### src/rtl/fetch_pkg.sv
// Shared types and constants for the instruction fetch stage and its prefetch queue.
package fetch_pkg;

   localparam int WORD_W = 16;
   localparam logic [WORD_W-1:0] DEFAULT_RESET_PC = 16'h0000;

   typedef enum logic [1:0] {
      IDLE,
      FETCH,
      HOLD,
      DRAIN
   } fetch_state_e;

   typedef struct packed {
      logic [WORD_W-1:0] pc;
      logic [WORD_W-1:0] instr;
   } fetch_entry_t;

   // PC arithmetic wraps modulo 2^16.
   function automatic logic [WORD_W-1:0] pc_next(input logic [WORD_W-1:0] pc);
      return pc + WORD_W'(1);
   endfunction

endpackage

### src/rtl/instruction_fetch_if.sv
// Memory, execution and redirect signals of the fetch stage; master = fetch side.
interface instruction_fetch_if #(
   parameter int DEPTH = 2
);
   logic                          mem_req;
   logic [fetch_pkg::WORD_W-1:0]  mem_addr;
   logic                          mem_ack;
   logic [fetch_pkg::WORD_W-1:0]  mem_rdata;
   logic                          ir_valid;
   logic [fetch_pkg::WORD_W-1:0]  ir_data;
   logic [fetch_pkg::WORD_W-1:0]  ir_pc;
   logic                          ir_ready;
   logic                          redirect;
   logic [fetch_pkg::WORD_W-1:0]  redirect_pc;
   logic [$clog2(DEPTH):0]        q_count;

   modport master (
      output mem_req, mem_addr, ir_valid, ir_data, ir_pc, q_count,
      input  mem_ack, mem_rdata, ir_ready, redirect, redirect_pc
   );

   modport slave (
      input  mem_req, mem_addr, ir_valid, ir_data, ir_pc, q_count,
      output mem_ack, mem_rdata, ir_ready, redirect, redirect_pc
   );
endinterface

### src/rtl/fetch_queue.sv
// Small synchronous FIFO of {pc, instr}; flush wins over push and pop.
module fetch_queue
   import fetch_pkg::*;
#(
   parameter int DEPTH = 2,
   localparam int PW = $clog2(DEPTH),
   localparam int CW = PW + 1
) (
   input  logic         clk,
   input  logic         rst_n,
   input  logic         push,
   input  fetch_entry_t push_entry,
   input  logic         pop,
   input  logic         flush,
   output logic [CW-1:0] count,
   output logic         head_valid,
   output fetch_entry_t head_entry
);

   fetch_entry_t    slots_q [DEPTH];
   fetch_entry_t    slots_d [DEPTH];
   logic [PW-1:0]   wr_ptr_q, wr_ptr_d;
   logic [PW-1:0]   rd_ptr_q, rd_ptr_d;
   logic [CW-1:0]   count_q, count_d;
   logic            do_pop;

   assign do_pop = pop && (count_q != '0);

   always_comb begin
      slots_d  = slots_q;
      wr_ptr_d = wr_ptr_q;
      rd_ptr_d = rd_ptr_q;
      count_d  = count_q;
      if (flush) begin
         wr_ptr_d = '0;
         rd_ptr_d = '0;
         count_d  = '0;
      end else begin
         if (push) begin
            slots_d[wr_ptr_q] = push_entry;
            wr_ptr_d          = wr_ptr_q + PW'(1);
         end
         if (do_pop) begin
            rd_ptr_d = rd_ptr_q + PW'(1);
         end
         count_d = count_q + CW'(push) - CW'(do_pop);
      end
   end

   always_ff @(posedge clk or negedge rst_n) begin
      if (!rst_n) begin
         for (int unsigned i = 0; i < DEPTH; i++) begin
            slots_q[i] <= '0;
         end
         wr_ptr_q <= '0;
         rd_ptr_q <= '0;
         count_q  <= '0;
      end else begin
         slots_q  <= slots_d;
         wr_ptr_q <= wr_ptr_d;
         rd_ptr_q <= rd_ptr_d;
         count_q  <= count_d;
      end
   end

   assign count      = count_q;
   assign head_valid = (count_q != '0);
   assign head_entry = slots_q[rd_ptr_q];

endmodule

### src/rtl/instruction_fetch.sv
// Fetch stage: req/ack word fetches into a prefetch queue, valid/ready to execution, branch redirect.
module instruction_fetch
   import fetch_pkg::*;
#(
   parameter logic [WORD_W-1:0] RESET_PC = DEFAULT_RESET_PC,
   parameter int                DEPTH    = 2
) (
   input  logic                 clock,
   input  logic                 reset_n,
   instruction_fetch_if.master  fetch_bus
);

   localparam int CW = $clog2(DEPTH) + 1;

   fetch_state_e      state_q, state_d;
   logic [WORD_W-1:0] fetch_pc_q, fetch_pc_d;
   logic [WORD_W-1:0] req_addr_q, req_addr_d;

   logic              push;
   logic              pop;
   logic              flush;
   logic [CW-1:0]     count;
   logic [CW-1:0]     occ_next;
   logic              head_valid;
   fetch_entry_t      push_entry;
   fetch_entry_t      head_entry;

   assign pop        = head_valid && fetch_bus.ir_ready;
   assign push_entry = '{pc: req_addr_q, instr: fetch_bus.mem_rdata};

   fetch_queue #(
      .DEPTH (DEPTH)
   ) u_queue (
      .clk        (clock),
      .rst_n      (reset_n),
      .push       (push),
      .push_entry (push_entry),
      .pop        (pop),
      .flush      (flush),
      .count      (count),
      .head_valid (head_valid),
      .head_entry (head_entry)
   );

   always_ff @(posedge clock or negedge reset_n) begin
      if (!reset_n) begin
         state_q    <= IDLE;
         fetch_pc_q <= RESET_PC;
         req_addr_q <= RESET_PC;
      end else begin
         state_q    <= state_d;
         fetch_pc_q <= fetch_pc_d;
         req_addr_q <= req_addr_d;
      end
   end

   always_comb begin
      state_d    = state_q;
      fetch_pc_d = fetch_pc_q;
      req_addr_d = req_addr_q;
      push       = 1'b0;
      flush      = fetch_bus.redirect;
      occ_next   = count + CW'(fetch_bus.mem_ack) - CW'(pop);
      if (fetch_bus.redirect) begin
         fetch_pc_d = fetch_bus.redirect_pc;
         case (state_q)
            // An unacked request must stay stable, so it is drained rather than abandoned.
            FETCH, DRAIN: begin
               if (fetch_bus.mem_ack) begin
                  state_d    = FETCH;
                  req_addr_d = fetch_bus.redirect_pc;
               end else begin
                  state_d = DRAIN;
               end
            end
            default: begin
               state_d    = FETCH;
               req_addr_d = fetch_bus.redirect_pc;
            end
         endcase
      end else begin
         unique case (state_q)
            IDLE: state_d = FETCH;
            FETCH: begin
               if (fetch_bus.mem_ack) begin
                  push       = 1'b1;
                  fetch_pc_d = pc_next(req_addr_q);
                  if (occ_next < CW'(DEPTH)) begin
                     req_addr_d = pc_next(req_addr_q);
                  end else begin
                     state_d = HOLD;
                  end
               end
            end
            HOLD: begin
               if (count < CW'(DEPTH)) begin
                  state_d    = FETCH;
                  req_addr_d = fetch_pc_q;
               end
            end
            DRAIN: begin
               if (fetch_bus.mem_ack) begin
                  state_d    = FETCH;
                  req_addr_d = fetch_pc_q;
               end
            end
            default: state_d = IDLE;
         endcase
      end
   end

   always_comb begin
      fetch_bus.mem_req  = (state_q == FETCH) || (state_q == DRAIN);
      fetch_bus.mem_addr = req_addr_q;
      fetch_bus.ir_valid = head_valid;
      fetch_bus.ir_data  = head_entry.instr;
      fetch_bus.ir_pc    = head_entry.pc;
      fetch_bus.q_count  = count;
   end

endmodule

### src/flat_wrapper.sv
// flat-port wrapper written by rule: the top's interface ports become plain ports
module instruction_fetch_flat import fetch_pkg::*;
#(
   parameter logic [WORD_W-1:0] RESET_PC = DEFAULT_RESET_PC,
   parameter int                DEPTH    = 2
)
  (clock, reset_n, fetch_bus_mem_req, fetch_bus_mem_addr, fetch_bus_ir_valid, fetch_bus_ir_data, fetch_bus_ir_pc, fetch_bus_q_count, fetch_bus_mem_ack, fetch_bus_mem_rdata, fetch_bus_ir_ready, fetch_bus_redirect, fetch_bus_redirect_pc);
  instruction_fetch_if #(.DEPTH(DEPTH)) fetch_bus_i ();
  input  logic clock;
  input  logic reset_n;
  output wire logic [$bits(fetch_bus_i.mem_req)-1:0] fetch_bus_mem_req;
  output wire logic [$bits(fetch_bus_i.mem_addr)-1:0] fetch_bus_mem_addr;
  output wire logic [$bits(fetch_bus_i.ir_valid)-1:0] fetch_bus_ir_valid;
  output wire logic [$bits(fetch_bus_i.ir_data)-1:0] fetch_bus_ir_data;
  output wire logic [$bits(fetch_bus_i.ir_pc)-1:0] fetch_bus_ir_pc;
  output wire logic [$bits(fetch_bus_i.q_count)-1:0] fetch_bus_q_count;
  input wire logic [$bits(fetch_bus_i.mem_ack)-1:0] fetch_bus_mem_ack;
  input wire logic [$bits(fetch_bus_i.mem_rdata)-1:0] fetch_bus_mem_rdata;
  input wire logic [$bits(fetch_bus_i.ir_ready)-1:0] fetch_bus_ir_ready;
  input wire logic [$bits(fetch_bus_i.redirect)-1:0] fetch_bus_redirect;
  input wire logic [$bits(fetch_bus_i.redirect_pc)-1:0] fetch_bus_redirect_pc;
  assign fetch_bus_mem_req = fetch_bus_i.mem_req;
  assign fetch_bus_mem_addr = fetch_bus_i.mem_addr;
  assign fetch_bus_ir_valid = fetch_bus_i.ir_valid;
  assign fetch_bus_ir_data = fetch_bus_i.ir_data;
  assign fetch_bus_ir_pc = fetch_bus_i.ir_pc;
  assign fetch_bus_q_count = fetch_bus_i.q_count;
  assign fetch_bus_i.mem_ack = fetch_bus_mem_ack;
  assign fetch_bus_i.mem_rdata = fetch_bus_mem_rdata;
  assign fetch_bus_i.ir_ready = fetch_bus_ir_ready;
  assign fetch_bus_i.redirect = fetch_bus_redirect;
  assign fetch_bus_i.redirect_pc = fetch_bus_redirect_pc;
  instruction_fetch #(.RESET_PC(RESET_PC), .DEPTH(DEPTH)) u_core (.clock(clock), .reset_n(reset_n), .fetch_bus(fetch_bus_i));
endmodule
### config.mk
export PLATFORM = ihp-sg13g2
export DESIGN_NAME = instruction_fetch_flat
export DESIGN_NICKNAME = d
export VERILOG_FILES = /design/src/rtl/fetch_pkg.sv /design/src/rtl/instruction_fetch_if.sv /design/src/rtl/fetch_queue.sv /design/src/rtl/instruction_fetch.sv /design/src/flat_wrapper.sv
export SDC_FILE = /design/constraint.sdc
export NUM_CORES = 1
export LEC_CHECK = 0
export ABC_AREA = 1
export BUFFER_PORTS_ARGS = -buffer_cell sg13g2_buf_2
export CAP_MARGIN = 5
export CORE_MARGIN = 20
export CORE_UTILIZATION = 60
export DETAILED_ROUTE_END_ITERATION = 10
export PLACE_DENSITY_LB_ADDON = 0.25
export SLEW_MARGIN = 40
export SYNTH_ARGS = -nofsm -noshare
export SYNTH_HDL_FRONTEND = slang
export SYNTH_SLANG_ARGS = --single-unit
### constraint.sdc
create_clock -name clock -period 3.2 [get_ports clock]
set_input_delay 0.32 -clock clock [delete_from_list [all_inputs] [get_ports clock]]
set_output_delay 0.32 -clock clock [all_outputs]
set_load 0.02 [all_outputs]
# After elaboration in Yosys (flattened, before gate mapping)
# Cells that the tools add are included.
# W data, S select, Z words.
[classes] add_sub_neg=7 order_cmp=5 n_eq_ne=9 n_mux=33 n_bitwise=3 reduce_logical=16
[ops] operator="$mux W16" n=10
[ops] operator="$mux W32" n=4
[ops] operator="$bwmux W64" n=1
[ops] operator="$pmux W16 S3" n=1
[ops] operator="$demux W32 S1" n=1
[ops] operator="$add A16 B1 Y16 const B" n=1
[ops] operator="$mux W2" n=8
[ops] operator="$ne A3 B3 Y1 const B" n=4
[ops] operator="$reduce_bool A2 Y1" n=5
[ops] operator="$pmux W2 S4" n=1
[ops] operator="$mux W1" n=7
[ops] operator="$ne A3 B2 Y1 const B" n=2
[ops] operator="$reduce_and A6 Y1" n=1
[ops] operator="$add A2 B1 Y2" n=2
[ops] operator="$eq A2 B2 Y1 const B" n=2
[ops] operator="$ge A2 B2 Y1 const B" n=2
[ops] operator="$lt A2 B2 Y1 const B" n=2
[ops] operator="$not A1 Y2" n=2
[ops] operator="$reduce_and A2 Y1" n=2
[ops] operator="$reduce_and A4 Y1" n=1
[ops] operator="$reduce_bool A4 Y1" n=1
[ops] operator="$sub A2 B1 Y2" n=2
[ops] operator="$logic_and A1 B1 Y1" n=3
[ops] operator="$add A1 B1 Y1 const B" n=2
[ops] operator="other kinds (6)" n=6
[totals] reg_bits=102 output_inout_bits=52

# Longest topological paths before layout
# Gate-level depths: netlist of the first run.
[depth] depth_word=8 ltp_mapped=10 ltp_nobuf=10

# Cells and area by module
# Synthesis of the first run repeated with hierarchy kept, for this count alone.
[unflattened] cells_unflattened=544 area_unflattened_um2=9080.1
[modules_own_cells] module="fetch_queue" instances=1 cells_per_inst=303 area_per_inst_um2=5546.6 seq_area_each_um2=3331.2
[modules_own_cells] module="instruction_fetch" instances=1 cells_per_inst=241 area_per_inst_um2=3533.5 seq_area_each_um2=1665.6

# Least setup slack after synthesis of the first run
# OpenSTA, ideal clock, no wires.
[synth_timing] path_kind="reg-to-reg" start="register u_core.req_addr_q[1] (netlist: u_core.fetch_bus.mem_addr[1])" end="register u_core.req_addr_q[14] (netlist: u_core.fetch_bus.mem_addr[14])" setup_time_ns=0.124 arrival_ns=1.426 required_ns=3.076 slack_ns=1.650 path_stages_with_launch=10 path_buffers=0 period_less_slack_ns=1.550 cell_sequence="dfrbpq_1 > nand2_2 > nor3_2 > nand4_1 > nor3_2 > nand4_1 > nor3_2 > xnor2_1 > nand2_1 > a21oi_1"
[synth_via] elab_chain_cells=5
[synth_lines] element="start: declaration" line="instruction_fetch.sv:17" text="logic [WORD_W-1:0] req_addr_q, req_addr_d;"
[synth_lines] element="start signal: assignment" line="instruction_fetch.sv:53" text="req_addr_q <= req_addr_d;"
[synth_lines] element="$add A16 B1 Y16" line="fetch_pkg.sv:21" text="return pc + WORD_W'(1);"
[synth_lines] element="$mux W16" line="instruction_fetch.sv:88" text="if (occ_next < CW'(DEPTH)) begin"
[synth_lines] element="$mux W16" line="instruction_fetch.sv:85" text="if (fetch_bus.mem_ack) begin"
[synth_lines] element="$pmux W16 S3" line="instruction_fetch.sv:82" text="unique case (state_q)"
[synth_lines] element="$mux W16" line="instruction_fetch.sv:64" text="if (fetch_bus.redirect) begin"
# Every way passes these cells. The select of a mux whose other input is x is not followed.
# A chain may end at the register's enable or synchronous reset.

# Final worst setup path of the first run
[layout_timing] start="register u_core.state_q[1]" end="register u_core.u_queue.slots_q[10] (netlist name)"
[layout_via] elab_chain_cells=4
[layout_lines] element="start: declaration" line="instruction_fetch.sv:15" text="fetch_state_e state_q, state_d;"
[layout_lines] element="start signal: assignment" line="instruction_fetch.sv:51" text="state_q <= state_d;"
[layout_lines] element="$eq A2 B1 Y1" line="instruction_fetch.sv:82"
[layout_lines] element="$mux W1" line="instruction_fetch.sv:82"
[layout_lines] element="$mux W1" line="instruction_fetch.sv:64"
[layout_lines] element="$reduce_and A2 Y1 (no source line)"
[layout_lines] element="end signal: assignment" line="fetch_queue.sv:59" text="slots_q <= slots_d;"
[layout_lines] element="end: declaration" line="fetch_queue.sv:20" text="fetch_entry_t slots_q [DEPTH];"
# Every way passes these cells.

==> reports/results.txt, run 1 <==
chip height - 161 um
via count - 4133
Iteration-0 DRC Markers - 271
DRT Wirelength - 17000 um
DRT Metal2 WL - 8770 um
diode count - 0
Worst Path Max Fanout - 8
synthesized area - 8860 sq um
CTS Hold Buffers Added - 0
Site Rows - 31
min cycle time layout - 1.93 ns
failing checks - max-fanout violations
fill count - 623
Root Buffer - buf_4
Critical Setup Path Class - register to register
antenna viol nets, final - 0
Worst Max-Slew Pin Slew - 0.353 ns
Hold Fails Final Rpt - 0
multi-input logic area - 3320 sq um
drt via density - 6.19
Critical Path Sink Type - register
clock sink count - 102
drc violations - 0
top cells by area, synth - dfrbpq_1 56%, nand2_1 9.1%, o21ai_1 8.7%, mux2_1 6.6%, inv_1 3.4%
Port Buf Inserts - 88
DR WL Metal4 - 475 um
largest net degree at the start of global routing - 17
Final #Nets - 697
post-CTS setup buffers - 0
Tot Pwr - 4.81 mW
Initial Util - 0.625
sequential area share after synthesis - 0.564
Post-CTS Resized - 0
CP required - 3.39 ns
routability cong. - 0.535
io pins - 89
Final setup viols - 0
antenna violations before repair - 0
setup TNS - 0 ns
fin crit share - 0.604
first-pass GRT wire length - 27200 um
vias in the first global route - 4253
final setup skew - 0.00636 ns
Achievable Freq - 0.517 GHz
core area - 14200 sq um
Worst slew margin - 0.859
Worst setup SP type - register
Synth Warn # - 1
Top Layer Used - Metal4
Slew Limit Fails - 0
total CTS buffers - 17
Final HPWL DP - 13500 um
area grow syn2layout - 16.1%
Mapped Nets - 565
average size of a mapped cell - 16.8 sq um
pwr dens - 468 nW/um^2
Die Footprint - 26100 sq um
max-fanout violation count - 1
commonest non-fill, non-tap cell in the layout - nand2_1
unrepaired setup endpoints after global routing - no
Max Cap Viol - 0
total track usage - 0.0899
area occupied by registers - 5000 sq um
reg2reg path depth - 9
Worst EP arrival - 2.13 ns
die width - 161 um
Seq cells post-synth - 102
H-tree levels - 4
total gr overflow - 0
Metal3 wire length - 7760 um
Bufs on Longest Clock Path - 2
Leak - 310 nW
fraction of layout cells with a size suffix above 1 - 0.171
synthesized instance count - 528
area leader, netlist - dfrbpq_1
Distinct cells, synth - 24
worst-skew pair later-pin latency - 0.33 ns
Hold Crit Depth - 3
WL/cell - 25.5 um
commonest non-fill, non-tap cells in the layout - 111 x nand2_1, 102 x dfrbpq_1, 91 x buf_2, 85 x o21ai_1, 65 x inv_1
Synth top area share - 0.564
worst vdd ir - 7.02 mV
outcome - finished, violations left
TritonCTS clock tree - built
Clk pin slew, worst setup/hold paths - 0.04 ns
tap cells - 0
worst min path class - primary input to register
Pre-antenna DRT Iters - 4
cell usage after synthesis:
| library cell | n |
|---|---|
| a21o_1 | 7 |
| a21oi_1 | 20 |
| a221oi_1 | 10 |
| a22oi_1 | 19 |
| and2_1 | 3 |
| and3_1 | 1 |
| buf_1 | 29 |
| buf_2 | 2 |
| dfrbpq_1 | 102 |
| inv_1 | 55 |
| inv_2 | 2 |
| mux2_1 | 32 |
| nand2_1 | 111 |
| nand2_2 | 1 |
| nand2b_1 | 1 |
| nand3_1 | 9 |
| nand3b_1 | 2 |
| nand4_1 | 2 |
| nor2_1 | 19 |
| nor2b_1 | 4 |
| nor3_1 | 1 |
| nor3_2 | 3 |
| o21ai_1 | 85 |
| xnor2_1 | 8 |
power by group:
part / switching, mW / internal, mW / total (mW)
Sequential: 0.221 / 2.45 / 2.67
Combinational: 0.854 / 0.597 / 1.45
Clock: 0.306 / 0.386 / 0.693
flip-flops by register name (all words and copies together), names as in the netlist:
name and cells:
u_core.u_queue.rd_ptr_q 1, u_core.state_q 2, u_core.fetch_bus.mem_addr 16, u_core.u_queue.count 2, u_core.fetch_pc_q 16, u_core.u_queue.slots_q 64, u_core.u_queue.wr_ptr_q 1
cell type report:
class,count,share of cell area
repair buffers,144,0.118
clock inverters,10,0.00529
clock buffers,17,0.0381
inverters,57,0.0305
flip-flops and latches,102,0.486
multi-input cells,338,0.323
metrics by stage:
step | util | cell area (sq um) | setup slack [ns] | std cells | hold WS, ns
floorplan | - | 8860 | 1.65 | 528 | 0.268
global placement | 0.694 | 9840 | 1.31 | 641 | 0.276
detailed placement | 0.694 | 9840 | 1.15 | 641 | 0.282
CTS | 0.726 | 10300 | 1.27 | 668 | 0.168
global route | 0.726 | 10300 | 1.10 | 668 | 0.161
finish | 0.726 | 10300 | 1.27 | 668 | 0.185
critical path: stages (launching register included):
cell and delay [ns]:
dfrbpq_1 0.22, nor2_1 0.30, inv_1 0.21, nor2_1 0.20, nand2_1 0.17, buf_2 0.17
buf_2 0.12, buf_1 0.13, buf_1 0.16, o21ai_1 0.12
cell families after synthesis:
kind of cell | Yosys count | synth area share
multiplexers | 32 | 0.0656
AND/OR/NAND/NOR | 157 | 0.139
AO/OA/AOI/OAI | 141 | 0.157
XOR/XNOR | 8 | 0.0131
flip-flops | 102 | 0.564
buffers and inverters | 88 | 0.0613
path summary, 6_finish.rpt:
kind	start	end	slack, ns
min in group asynchronous	reset_n	u_core.u_queue.slots_q[21]$_DFFE_PN0P_	0.21
hold reg to reg	u_core.u_queue.slots_q[61]$_DFFE_PN0P_	u_core.u_queue.slots_q[61]$_DFFE_PN0P_	0.29
setup reg to reg	u_core.state_q[1]$_DFFE_PN0P_	u_core.u_queue.slots_q[10]$_DFFE_PN0P_	1.27
hold / removal	fetch_bus_mem_rdata[13]	u_core.u_queue.slots_q[45]$_DFFE_PN0P_	0.19
setup / recovery	u_core.state_q[1]$_DFFE_PN0P_	u_core.u_queue.slots_q[10]$_DFFE_PN0P_	1.27
max in group asynchronous	reset_n	u_core.u_queue.slots_q[7]$_DFFE_PN0P_	2.10
metal layers:
layer   GRT usage  vias up
Metal5          0        -
Metal4          0        0
Metal3      0.140       99
Metal2      0.230     1913
Metal1          -     2121
Note: power is estimated with default switching activity, not from simulation.
==> run 2: changes to the inputs <==
- CORE_UTILIZATION: 60 -> 56
- clock period: 3.2 -> 1.85 ns (I/O delays scaled with it)
==> run 2 against run 1 <==
  * The flow still finishes with violations (max-fanout violations)
  * Utilization fell by 4.1 points
  * Power up 73%
  * Fmax is 13% higher
  * Clock skew is essentially flat
  * Design area grew 0.92%
==> reports/results.txt, run 2 (synthesis results as in run 1) <==
outcome - finished, violations left
failing checks - max-fanout violations
max-fanout violation count - 1
antenna violations before repair - 0
total track usage - 0.0831
drc violations - 0
Tot Pwr - 8.31 mW
worst reg-to-reg setup slack - 0.14 ns
CP startpoint - u_core.fetch_bus.mem_addr[1]$_DFFE_PN0P_
Final #Nets - 707
Clk pin slew, worst setup/hold paths - 0.04 ns
max reg flops - 64
post-CTS setup buffers - 0
Max Cap Viol - 0
Final setup viols - 0
fin area - 10400 sq um
chip height - 166 um
TritonCTS clock tree - built
worst-skew pair later-pin latency - 0.34 ns
total CTS buffers - 17
Worst Path Max Fanout - 5
RR Endpoint - u_core.fetch_bus.mem_addr[15]$_DFFE_PN0P_
Slew Limit Fails - 0
RR Startpoint - u_core.fetch_bus.mem_addr[1]$_DFFE_PN0P_
DR WL Metal4 - 403 um
dpl cell area - 9900 sq um
vias in the first global route - 4280
CP required - 2.06 ns
DRT Metal2 WL - 8580 um
Critical Setup Path Class - register to register
worst min path class - primary input to register
Die Footprint - 27500 sq um
Endpoint, Worst Hold - u_core.u_queue.slots_q[0]$_DFFE_PN0P_
Worst slew margin - 0.870
Hold Fails Final Rpt - 0
final setup skew - 0.00621 ns
io pins - 89
commonest non-fill, non-tap cells in the layout - 111 x nand2_1, 102 x dfrbpq_1, 95 x buf_2, 85 x o21ai_1, 65 x inv_1
area grow syn2layout - 17.2%
diode count - 0
Hold Crit Depth - 3
Worst setup SP type - register
routability cong. - 0.540
hold path start - fetch_bus_mem_rdata[0]
total gr overflow - 0
Port Buf Inserts - 88
reg2reg path depth - 11
H-tree levels - 4
Bufs on Longest Clock Path - 2
core area - 15200 sq um
Pre-antenna DRT Iters - 4
WL/cell - 24.7 um
DRT Wirelength - 16800 um
Site Rows - 32
Metal3 wire length - 7790 um
Iteration-0 DRC Markers - 311
Worst EP arrival - 1.93 ns
Worst Max-Slew Pin Slew - 0.327 ns
fraction of layout cells with a size suffix above 1 - 0.177
CTS Hold Buffers Added - 0
via count - 4095
Leak - 361 nW
min cycle time layout - 1.71 ns
Critical Path Sink Type - register
antenna viol nets, final - 0
fin crit share - 0.925
clock sink count - 102
die width - 166 um
Final HPWL DP - 13100 um
commonest non-fill, non-tap cell in the layout - nand2_1
Initial Util - 0.584
pwr dens - 801 nW/um^2
Biggest register - u_core.u_queue.slots_q
Root Buffer - buf_4
drt via density - 6.04
largest net degree at the start of global routing - 17
first-pass GRT wire length - 27100 um
Post-CTS Resized - 0
worst vdd ir - 10.5 mV
Achievable Freq - 0.584 GHz
tap cells - 0
run 2: cell type report:
type,count,area (sq um)
clock inverters,10,54.4
clock buffers,17,392
flip-flops and latches,102,5000
inverters,57,314
repair buffers,154,1300
fillers,747,4780
multi-input cells,338,3320
run 2: routing by layer:
| metal | global-route usage | vias to the layer above | share of wire |
|---|---|---|---|
| Metal1 | - | 2142 | - |
| Metal2 | 0.201 | 1859 | 0.51 |
| Metal3 | 0.138 | 94 | 0.46 |
| Metal4 | 0 | 0 | 0.024 |
| Metal5 | 0 | - | 0 |
run 2: metrics by stage:
| stage | hold WS (ns) | std cells | utilization | setup WS [ns] | setup TNS [ns] |
|---|---|---|---|---|---|
| finish | 0.0382 | 678 | 0.685 | 0.138 | 0 |
| floorplan | 0.268 | 528 | - | 0.300 | 0 |
| global placement | 0.277 | 647 | 0.653 | 0.206 | 0 |
| detailed placement | 0.281 | 647 | 0.653 | 0.0954 | 0 |
| CTS | 0.0277 | 674 | 0.683 | 0.0852 | 0 |
| global route | 0.0123 | 678 | 0.685 | -0.0101 | -0.0198 |
run 2: worst max-delay path by stage:
stage	slack, ns	to
finish	0.14	u_core.fetch_bus.mem_addr[15]$_DFFE_PN0P_
global route	-0.01	u_core.fetch_bus.mem_addr[15]$_DFFE_PN0P_
CTS	0.09	u_core.fetch_bus.mem_addr[15]$_DFFE_PN0P_
detailed placement	0.1	u_core.fetch_bus.mem_addr[15]$_DFFE_PN0P_
global placement	0.21	u_core.fetch_bus.mem_addr[15]$_DFFE_PN0P_
floorplan	0.30	u_core.fetch_bus.mem_addr[14]$_DFFE_PN0P_
run 2: critical path, cell delays in order (launching register included):
cell      delay [ns]
dfrbpq_1        0.23
nand2_2         0.11
nor3_2          0.14
nand4_1         0.20
nor3_2          0.17
nand4_1         0.18
buf_2           0.13
nor3_2          0.13
nand2_1         0.08
nand2_1         0.06
nand3_1         0.08
a21oi_1         0.08
run 2: power by group:
part	internal (mW)	switching, mW	total [mW]
Combinational	1.04	1.47	2.52
Sequential	4.23	0.367	4.60
Clock	0.669	0.530	1.20
